<file path="src/rtl/counter_pkg.sv">
// Shared types and constants for the counter subsystem (up-counter and countdown timer).
package counter_pkg;

  typedef enum logic [1:0] {
    IDLE,
    ARMED,
    EXPIRED
  } cd_state_t;

  localparam logic MODE_ONESHOT = 1'b0;
  localparam logic MODE_RELOAD  = 1'b1;

endpackage

</file>
<file path="src/rtl/countdown_timer.sv">
// Loadable down-counter with terminal-count pulse; one-shot or auto-reload.
module countdown_timer
  import counter_pkg::*;
#(
  parameter int unsigned WIDTH = 5
) (
  input  logic             clk,
  input  logic             rst,
  input  logic [WIDTH-1:0] data,
  input  logic             load,
  input  logic             mode,
  input  logic             enable,
  output logic [WIDTH-1:0] count,
  output logic             tc,
  output logic             busy,
  output logic             expired
);

  localparam logic [WIDTH-1:0] CountZero = '0;
  localparam logic [WIDTH-1:0] CountOne  = WIDTH'(1);

  cd_state_t        state_q, state_d;
  logic [WIDTH-1:0] count_q, count_d;
  logic [WIDTH-1:0] reload_q, reload_d;
  logic             mode_q, mode_d;
  logic             tc_q, tc_d;

  always_comb begin
    state_d  = state_q;
    count_d  = count_q;
    reload_d = reload_q;
    mode_d   = mode_q;
    tc_d     = 1'b0;

    if (load) begin
      count_d  = data;
      reload_d = data;
      mode_d   = mode;
      if (data != CountZero) begin
        state_d = ARMED;
      end else begin
        // Zero-length timeout expires immediately, even in auto-reload.
        state_d = EXPIRED;
        tc_d    = 1'b1;
      end
    end else if (enable && (state_q == ARMED)) begin
      if (count_q > CountOne) begin
        count_d = count_q - CountOne;
      end else if (count_q == CountOne) begin
        count_d = CountZero;
        tc_d    = 1'b1;
        if (mode_q == MODE_ONESHOT) begin
          state_d = EXPIRED;
        end
      end else begin
        // Zero while armed only occurs in auto-reload: start the next period.
        count_d = reload_q;
        if (reload_q == CountZero) begin
          state_d = EXPIRED;
        end
      end
    end
  end

  always_ff @(posedge clk) begin
    if (rst) begin
      state_q  <= IDLE;
      count_q  <= CountZero;
      reload_q <= CountZero;
      mode_q   <= MODE_ONESHOT;
      tc_q     <= 1'b0;
    end else begin
      state_q  <= state_d;
      count_q  <= count_d;
      reload_q <= reload_d;
      mode_q   <= mode_d;
      tc_q     <= tc_d;
    end
  end

  assign count   = count_q;
  assign tc      = tc_q;
  assign busy    = (state_q == ARMED);
  assign expired = (state_q == EXPIRED);

endmodule
</file>
<file path="config.mk">
export PLATFORM = asap7
export DESIGN_NAME = countdown_timer
export DESIGN_NICKNAME = d
export VERILOG_FILES = /design/src/rtl/counter_pkg.sv /design/src/rtl/countdown_timer.sv
export SDC_FILE = /design/constraint.sdc
export NUM_CORES = 1
export LEC_CHECK = 0
export BUFFER_PORTS_ARGS = -buffer_cell BUFx4_ASAP7_75t_R
export CELL_PAD_IN_SITES_DETAIL_PLACEMENT = 1
export CELL_PAD_IN_SITES_GLOBAL_PLACEMENT = 2
export CORE_AREA = 1 1 7.3 7.5
export CORNER = BC
export CTS_CLUSTER_DIAMETER = 25
export CTS_CLUSTER_SIZE = 14
export DETAILED_ROUTE_END_ITERATION = 7
export DIE_AREA = 0 0 8.3 8.5
export PLACE_DENSITY = 0.7
export REMOVE_ABC_BUFFERS = 1
export SLEW_MARGIN = 20
export SYNTH_ARGS = -nofsm -noshare
export SYNTH_HDL_FRONTEND = slang
export SYNTH_SLANG_ARGS = --single-unit
</file>
<file path="constraint.sdc">
# times in ps, capacitances in fF
create_clock -name clk -period 139 [get_ports clk]
set_input_delay 13.9 -clock clk [delete_from_list [all_inputs] [get_ports clk]]
set_output_delay 13.9 -clock clk [all_outputs]
set_load 10 [all_outputs]
</file>
# Word-level counts from Yosys, hierarchy flattened

Index checks and enable logic that the tools add are counted.

Bits in registers: 14
Input bits: 10
Output and inout bits: 8
Logic and storage cells: 34

Add/sub/neg operators: 1
Order comparisons: 1
Equality and inequality tests: 5
Muxes and demuxes: 16
Reductions and logical operators: 6

Operators with widths:

| kind                  | number |
|---|---|
| $mux W5               | 4 |
| $mux W2               | 7 |
| $eq A5 B1 Y1 const B  | 1 |
| $gt A5 B1 Y1 const B  | 1 |
| $logic_not A5 Y1      | 1 |
| $mux W1               | 5 |
| $reduce_bool A5 Y1    | 1 |
| $sub A5 B1 Y5 const B | 1 |
| $reduce_and A4 Y1     | 1 |
| $ne A3 B3 Y1 const B  | 1 |
| $reduce_bool A3 Y1    | 1 |
| $eq A2 B1 Y1 const B  | 1 |
| $eq A2 B2 Y1 const B  | 1 |
| $ne A2 B2 Y1 const B  | 1 |
| $reduce_bool A2 Y1    | 1 |
| $logic_and A1 B1 Y1   | 1 |

# Logic depth before layout (Yosys ltp)

Gate-level depths: netlist of run 1.

Depth in word-level cells: 6
Depth in mapped cells: 5

# Worst setup path before layout of run 1

OpenSTA, ideal clock, no wires.

Path type: register -> register
From: reg count_q[1] (netlist: count[1])
To: reg count_q[2] (netlist: count[2])
Library setup time: 13.9 ps
Arrival: 142.0 ps
Slack: -16.9 ps
Stages on the path, launching flop included: 5
Buffers on the path: 0
Clock period less this slack: 155.9 ps
Cell sequence: DFFHQNx1 INVx1 OR4x1 AND4x1 AOI211x1

Cells in the longest elaborated chain, start to end: 5
Elaborated cells on any way between the ends: 7
Classes of those cells: add/sub (1); order compare (1); eq/ne (1); mux (4)

RTL lines:

| element                                               | RTL line              | source |
|---|---|---|
| start, declared                                       | countdown_timer.sv:23 | `logic [WIDTH-1:0] count_q, count_d;` |
| start signal, assigned                                | countdown_timer.sv:68 | `count_q <= CountZero;` |
| start signal, assigned                                | countdown_timer.sv:74 | `count_q <= count_d;` |
| branches (longest 2 deep; another with $sub A5 B1 Y5) | -                     |  |
| $mux W5 (*)                                           | countdown_timer.sv:47 | `if (count_q > CountOne) begin` |
| $mux W5 (*)                                           | countdown_timer.sv:46 | `end else if (enable && (state_q == ARMED)) begin` |
| $mux W5 (*)                                           | countdown_timer.sv:35 | `if (load) begin` |

Every way passes the cells marked *. The select of a mux whose other input is x is not followed.
A chain may end at the register's enable or synchronous reset.

# Worst setup path after layout of run 1

From: reg count_q[0] (netlist: count[0])
To: reg count_q[4] (netlist: count[4])

Same word-level chain as after synthesis.

==> impl_results.md, run 1 <==
- Part of the power in the clock network: 0.222
- Startpoint Class: register
- Chip height: 8.500 um
- First-pass DRT Iterations: 2
- Root Buffer: BUFx2
- Remaining antenna violation count: 0
- Final Hold Viols: 0
- Drt total wl: 285 um
- WP data required: between 150 and 200 ps
- VDD IR-drop max: 5.732 mV
- Final Wtd Congestion: 0.4594
- Final Cycle Share: 1.025
- Detail Placement HPWL: between 200 and 250 um
- Crit-path cells: BUFx3 > AND3x4 > AND3x4 > AO21x1 > AO33x2
- Leak pwr: 11.59 nW
- CTS tree: built
- DRC Markers: 0
- Area of the mapped netlist: about 12 um2
- RSZ-0062 raised after global routing: yes
- CTS buffer count: 3
- M4 wire len: 16 um
- DR vias: 968
- Max incr delay on CP: 42 ps
- Core area: between 30 and 40 um2
- Slew @ Worst Pin: 31.74 ps
- Pwr Density: 25560 mW/mm2
- FMAX: 7020 MHz
- DRT iter0 DRCs: 25
- Sw Ratio: 0.3256
- Synth warn: 1
- Fraction of registers with async set/reset: 0
- Cell count after synthesis: 90
- # setup viols final: 4
- Comb pwr share: 0.394
- CP Capture Type: register
- Starting Density: 0.3051
- Fin Hold WS: approximately 3.6 ps
- Largest net degree at the start of global routing: 12
- Worst Path Arrival: 167 ps
- Failing checks: setup timing
- Util after Layout: 0.4502
- Clock sinks: 14
- First-pass GRT wire length: 457 um
- Grt total ovfl: 0
- P_sw: 0.0001457 W
- Worst clock skew: 2.890 ps
- Vias in the first global route: 961
- Worst hold path type: in -> reg
- Crit Path Max Fanout: 4
- Slew Viols, Final: 0
- Critical path's most frequent cell: AND3x4
- Share of cells above drive strength 1: 0.5581
- Post-synthesis cell type count: 31
- Area Overhead vs Synth: 47.54%
- Number of max-cap violations: 0
- Diode count: 0
- Pint: a little over 0.0003 W
- WL M3: 139 um
- Overall Global Routing Usage: 0.05505
- Post-Syn Area per Cell: 0.1319 um2
- Worst setup path category: reg -> reg
- Slew margin rel.: 0.9008
- Main synth FF type: DFFHQNx1
- Row count: 23
- Family with the most delay on the worst path: flip-flops
- Ports: 18
- Reg power frac: 0.384
- Worst setup margin: -3.443 ps
- Top-area cell type share of the netlist area: 0.3440
- Wl on M2: 112 um
- Synth Register Bits: 14
- Port bufs: 17
- Clock Pin Slew Worst Setup and Hold Paths: between 20 and 25 ps
- Synth area leader: DFFHQNx1
- DR vias/cell: roughly 5.5
- Clock Latency Late Sink: between 30 and 40 ps
- Die width: 8.300 um
- Max clock buf depth: 2
- Worst path buffer plus inverter count: 1
- Most instantiated library cell after synthesis: DFFHQNx1
- Nets: 140
- H-tree levels: 1
- Slowest CP cell: DFFHQNx1
- Worst R2R Setup Slack: -3 ps
- Seq/Total Area, Yosys: 0.3440
- Die area: ~71 um2
- Post-layout min period: 142.4 ps
- Largest cells by area after synthesis: DFFHQNx1 34%, AOI221x1 5.2%, OA21x2 5.2%
- Most frequent cells after synthesis: 14 x DFFHQNx1, 10 x INVx1, 6 x NAND2x1, 6 x OA21x2
- Outcome: finished with violations
- Drt wl/cell: 1.629 um
[metrics by stage]
| stage | instances | power (W) | area (um2) | worst slack (ps) | TNS, ps |
|---|---|---|---|---|---|
| 6_report | 175 | 0.0004476 | 17.51 | -3.443 | -8.531 |
| 5_1_grt | 175 | 0.0004603 | 17.51 | -7.204 | -33.37 |
| 4_1_cts | 170 | 0.0004380 | 16.80 | -2.813 | -6.013 |
| 3_5_place_dp | 160 | 0.0003267 | 15.44 | -7.172 | -18.60 |
| 3_3_place_gp | 160 | 0.0003253 | 15.44 | -5.245 | -13.11 |
| 2_1_floorplan | 84 | 0.0002741 | 11.11 | -16.96 | -79.79 |
[power groups by stage]
stage,Clock (W),Sequential (W),Combinational (W)
floorplan,0,0.000182,0.0000919
global placement,0,0.000178,0.000147
detailed placement,0,0.000178,0.000149
CTS,0.000100,0.000172,0.000166
global route,0.000105,0.000173,0.000182
finish,0.0000992,0.000172,0.000177
[layout make-up]
cell class	instances	area [um2]
Fill cell	259	21.39
Multi-Input combinational cell	58	6.707
Timing Repair Buffer	41	4.447
Sequential cell	14	4.082
Tap cell	46	1.341
Inverter	12	0.5978
Clock buffer	4	0.3353
[cell families after synthesis]
| logic type | share of synthesized area |
|---|---|
| buffers and inverters | 0.1106 |
| xor gates and xnor gates | 0.01351 |
| AOI/OAI and AO/OA | 0.2838 |
| DFF | 0.3440 |
| and+or+nand+nor | 0.2482 |
[metal layers]
layer	track usage	part of all wire	vias to the layer above
M5	0.03139	0.056	0
M1	-	-	397
M7	0	0	-
M4	0.01429	0.056	12
M2	0.1121	0.39	520
M3	0.1118	0.49	39
M6	0	0	0
[registers in the layout, indices dropped and copies added, names as in the netlist]
| signal | cells |
|---|---|
| tc | 1 |
| reload_q | 5 |
| count | 5 |
| mode_q | 1 |
| state_q | 2 |
[path summary, 6_finish.rpt]
kind,from,to,cells after the start
min,data[2],reload_q[2],3
max reg2reg,count[0],count[4],5
max,count[0],count[4],5
min reg2reg,reload_q[2],reload_q[2],2
[layout by cell type (no fill, tap or decap), types with 2 or more instances in the layout]
| cell | instances |
|---|---|
| AND2x4 | 2 |
| INVx2 | 5 |
| NAND2x1 | 6 |
| BUFx3 | 21 |
| AND3x4 | 2 |
| OA211x2 | 3 |
| AND3x1 | 4 |
| INVx1 | 7 |
| DFFHQNx1 | 14 |
| AND2x2 | 2 |
| BUFx12f | 2 |
| AOI221x1 | 3 |
| BUFx4 | 10 |
| BUFx4f | 2 |
| OA21x2 | 6 |
| AO21x1 | 5 |
| OAI21x1 | 3 |
| BUFx2 | 4 |
| AO32x1 | 3 |
| BUFx6f | 6 |
| AND4x1 | 2 |
| NOR2x1 | 4 |
[tightest hold or removal path: stages]
cell and delay [ps]:
BUFx4 16, OAI21x1 12, AOI21x1 6
[repair_timing]
action,CTS,global route
endpoints found under the setup margin,10,11
hold buffers,1,0
endpoints found under the hold margin,2,0
setup buffers,5,5
pin swaps,4,3
gates resized for setup,16,6
(Power assumes the default switching activity.)
==> run 2, diff against run 1 <==
Settings changed: SKIP_CTS_REPAIR_TIMING set to 1.
==> run 2 against run 1 <==
Effect of this change:
- core utilization down 0.22 points
- critical endpoint unchanged
- critical path type unchanged
- sequential power about the same
- the flow still finishes with violations (setup timing)
- sequential share of layout area up 0.12 points
- flip-flop and latch count unchanged
- cell count down 0.57%
- register-to-register slack worse by 2 ps
- global-route usage down 0.30 points
- count of clock-buffer cells in the layout unchanged
- final area down 0.50%
==> impl_results.md, run 2 (synthesis results as in run 1) <==
- Final Cycle Share: 1.037
- Wl on M2: 116 um
- RSZ-0062 raised after global routing: yes
- Placed cell area: between 15 and 20 um2
- CP Capture Type: register
- Grt total ovfl: 0
- CTS buffer count: 3
- Worst clock skew: 2.952 ps
- Max clock buf depth: 2
- Slew margin rel.: 0.9008
- Fin cells: about 170
- Non-Filler Cell Area, Final: roughly 17 um2
- Diode count: 0
- Row count: 23
- Port bufs: 17
- PnR Total Power: 0.0004450 W
- M4 wire len: 14 um
- Worst hold path type: in -> reg
- Crit Path Max Fanout: 4
- Commonest cells after routing, fill and taps aside: 20 x BUFx3, 14 x DFFHQNx1, 10 x BUFx4
- Final Wtd Congestion: 0.4594
- Leak pwr: 11.64 nW
- Worst Path Arrival: 168 ps
- FMAX: 6936 MHz
- Remaining antenna violation count: 0
- Clock sinks: 14
- Area Overhead vs Synth: 46.81%
- Number of max-cap violations: 0
- VDD IR-drop max: 5.747 mV
- Outcome: finished with violations
- WP data required: 163 ps
- CTS tree: built
- Chip height: 8.500 um
- Detail Placement HPWL: 222.5 um
- Overall Global Routing Usage: 0.05209
- Inst Count DP: 160
- Vias in the first global route: around 910
- DRC Markers: 0
- First-pass GRT wire length: ~430 um
- Drt wl/cell: 1.592 um
- DRT iter0 DRCs: 27
- Nets: 139
- Commonest non-fill, non-tap cell in the layout: BUFx3
- Slew Viols, Final: 0
- DR vias: around 970
- # setup viols final: 5
- Pwr Density: 25540 mW/mm2
- Share of cells above drive strength 1: 0.5547
- H-tree levels: 1
- Core area: 38.90 um2
- Worst setup margin: -5.176 ps
- Final Hold Viols: 0
- Die width: 8.300 um
- Clock Pin Slew Worst Setup and Hold Paths: ~21 ps
- Root Buffer: BUFx2
- Post-layout min period: 144.2 ps
- Failing checks: setup timing
- Largest net degree at the start of global routing: 12
- Util after Layout: 0.4479
- Die area: 70.55 um2
- Startpoint Class: register
- Drt total wl: ~280 um
- Clock Latency Late Sink: roughly 32 ps
- WL M3: 130 um
- First-pass DRT Iterations: 2
- DR vias/cell: 5.563
- Ports: 18
- Starting Density: 0.3051
- Worst setup path category: reg -> reg
- Slew @ Worst Pin: 31.73 ps
==> run 2: report_power, final <==
part	internal [W]	switching [W]	leakage, nW	total, W
Sequential	0.000163	0.00000826	2.25	0.000172
Clock	0.0000465	0.0000529	0.217	0.0000993
Combinational	0.0000899	0.0000841	9.17	0.000174
Total	0.000300	0.000145	11.6	0.000445
==> run 2: metrics by stage <==
stage	worst slack [ps]	TNS (ps)	hold slack (ps)
6_report	-5.176	-13.55	3.804
5_1_grt	-8.559	-37.57	3.011
4_1_cts	-15.32	-59.67	-5.377
3_5_place_dp	-7.172	-18.60	31.53
3_3_place_gp	-5.245	-13.11	31.50
2_1_floorplan	-16.96	-79.79	10.58
==> run 2: worst paths after layout <==
kind | start | endpoint | slack [ps] | cells after the start
worst min-delay path | data[2] | reload_q[2] | 4 | 3
worst max register to register | count[0] | count[4] | -5 | 5
worst min register to register | reload_q[2] | reload_q[2] | 47 | 2
worst max-delay path | count[0] | count[4] | -5 | 5
==> run 2: final cells by class <==
cell class	count	area [um2]
sequential	14	4.082
tap	46	1.341
multi-input combinational	58	6.707
inverter	12	0.6269
clock buffer	4	0.3353
fill	254	21.48
timing repair buffer	40	4.330
==> run 2: worst max-delay path, stage by stage (launching register included) <==
cell and delay, ps:
DFFHQNx1 42, BUFx3 17, AND3x4 21, AND3x4 21, AO21x1 12, AO33x2 22
==> run 2: metal layers <==
metal | GRT usage | share of wire | vias to the layer above
M1 | - | - | 395
M2 | 0.1083 | 0.42 | 523
M3 | 0.1028 | 0.47 | 37
M4 | 0.01429 | 0.051 | 13
M5 | 0.03011 | 0.054 | 0
M6 | 0 | 0 | 0
M7 | 0 | 0 | -
==> run 3, diff against run 2 <==
Settings changed: CORE_AREA 1 1 7.3 7.5 to 1 1 8.1 6.9, DIE_AREA 0 0 8.3 8.5 to 0 0 9.1 7.9, PLACE_DENSITY 0.7 to 0.69.
==> run 3 against run 2 <==
Effect of this change:
- the run still ends with setup timing unresolved
- final area shrank 2.8%
- global-route usage shrank 0.18 points
- core utilization shrank 2.6 points
- sequential share of layout area grew 0.67 points
- routed wire length shrank 3.2%
- count of clock-buffer cells in the layout is the same
- critical endpoint unchanged
- largest power group is now sequential cells
==> impl_results.md, run 3 (synthesis results as in run 1) <==
- Grt total ovfl: 0
- Worst r2r path cells: 5
- Diode count: 0
- Slew margin rel.: 0.9003
- Critical path's most frequent cell: AND3x4
- Leak pwr: 11.06 nW
- RR Startpoint: count[0]
- Setup WS pre-CTS: -6.531 ps
- Chip height: 7.900 um
- Detail Placement HPWL: 220.3 um
- Remaining antenna violation count: 0
- Drt wl/cell: 1.595 um
- Root Buffer: BUFx2
- Worst hold path depth: 2
- VDD IR-drop max: 5.737 mV
- Die area: 71.89 um2
- Largest net degree at the start of global routing: 11
- Clock Pin Slew Worst Setup and Hold Paths: 20 ps
- Hold path startpoint: mode
- Max incr delay on CP: between 40 and 50 ps
- Post-layout min period: ~140 ps
- Sw Ratio: 0.3279
- Ports: 18
- Reg power frac: 0.390
- Nets: ~140
- Clock sinks: 14
- CTS tree: built
- Final Cycle Share: 1.020
- First-pass DRT Iterations: 3
- DRT iter0 DRCs: 7
- Pwr Density: 26020 mW/mm2
- Commonest cells after routing, fill and taps aside: 18 x BUFx3, 14 x DFFHQNx1, 10 x BUFx4
- Worst setup path category: reg -> reg
- Number of max-cap violations: 0
- Core area: about 40 um2
- First-pass GRT wire length: 431 um
- Row count: 21
- Fin Hold WS: 4.993 ps
- Vias in the first global route: between 900 and 1000
- Comb pwr share: 0.382
- Outcome: finished with violations
- Overall Global Routing Usage: 0.05031
- Final Wtd Congestion: 0.5140
- Drt total wl: 268 um
- Failing checks: setup timing
- Commonest non-fill, non-tap cell in the layout: BUFx3
- Slowest CP cell: DFFHQNx1
- CTS buffer count: 3
- Slew Viols, Final: 0
- Final Hold Viols: 0
- Pint: 0.0002963 W
- Startpoint Class: register
- H-tree levels: 1
- WP data required: about 170 ps
- Worst clock skew: 2.158 ps
- RSZ-0062 raised after global routing: yes
- Share of cells above drive strength 1: 0.5476
- Crit Path Max Fanout: 4
- Area Overhead vs Synth: 42.75%
- Part of the power in the clock network: 0.227
- DR vias/cell: 5.732
- CP Capture Type: register
- Max clock buf depth: 2
- # setup viols final: 4
- Starting Density: 0.2959
- Worst reg2reg path endpoint: count[4]
- Worst Path Arrival: 175 ps
- FMAX: 7056 MHz
- Crit-path cells: BUFx3 > AND3x4 > AND3x4 > AO21x1 > AO33x2
- DRC Markers: 0
- Port bufs: 17
- Hold endpoint: mode_q
- Slew @ Worst Pin: 31.91 ps
- Util after Layout: 0.4224
- Worst setup margin: -2.723 ps
- DR vias: between 900 and 1000
- Worst R2R Setup Slack: -3 ps
- Worst hold path type: in -> reg
- Clock Latency Late Sink: ~32 ps
- P_sw: between 0.0001 and 0.00015 W
- Die width: 9.100 um
-- run 3: changes by cell type in the layout (fill, tap and decap cells not counted), sizes merged --
cell / delta
BUF: -2
-- run 3: worst max-delay path, delay by kind of cell (launching register included) --
kind	cells	cell delay [ps]
buffers and inverters	1	17
AND/OR/NAND/NOR	2	40
flip-flops	1	40
AO/OA/AOI/OAI	2	45
-- run 3: how the worst max path moves through the flow --
stage          endpoint  depth (start not counted)  slack [ps]        from
2_1_floorplan  count[2]                          4         -17    count[1]
3_3_place_gp   count[4]                          4          -5  state_q[0]
3_5_place_dp   count[4]                          4          -7  state_q[0]
4_1_cts         expired                          4         -14  state_q[1]
5_1_grt         expired                          4          -5  state_q[1]
6_report       count[4]                          5          -3    count[0]
-- run 3: stage by stage --
stage,setup TNS [ps],power [W],instances,instance area (um2)
floorplan,-79.79,0.0002741,84,11.11
global placement,-12.19,0.0003308,160,15.67
detailed placement,-15.48,0.0003316,160,15.67
CTS,-59.29,0.0004269,164,16.01
global route,-20.87,0.0004516,168,16.94
finish,-5.706,0.0004409,168,16.94
-- run 3: final cells by class --
class                           instances  area [um2]
Timing Repair Buffer                   38       4.039
Sequential cell                        14       4.082
Inverter                               12      0.6124
Clock buffer                            4      0.3353
Multi-Input combinational cell         58       6.648
Fill cell                             265       23.17
Tap cell                               42       1.225
-- run 3: layer usage --
| metal | vias to the layer above | GRT usage | routed length (um) |
|---|---|---|---|
| M7 | - | 0 | 0 |
| M6 | 0 | 0 | 0 |
| M5 | 0 | 0.005632 | 3 |
| M4 | 5 | 0.02962 | 25 |
| M3 | 49 | 0.09251 | 115 |
| M2 | 518 | 0.1185 | 124 |
| M1 | 391 | - | - |
-- run 3: power by group through the flow --
stage                     registers (W)  logic [W]  clock network, W
after floorplan                0.000182  0.0000919                 0
after global placement         0.000179   0.000152                 0
after detailed placement       0.000179   0.000153                 0
after CTS                      0.000173   0.000153          0.000100
after global routing           0.000173   0.000174          0.000105
final                          0.000172   0.000169          0.000100
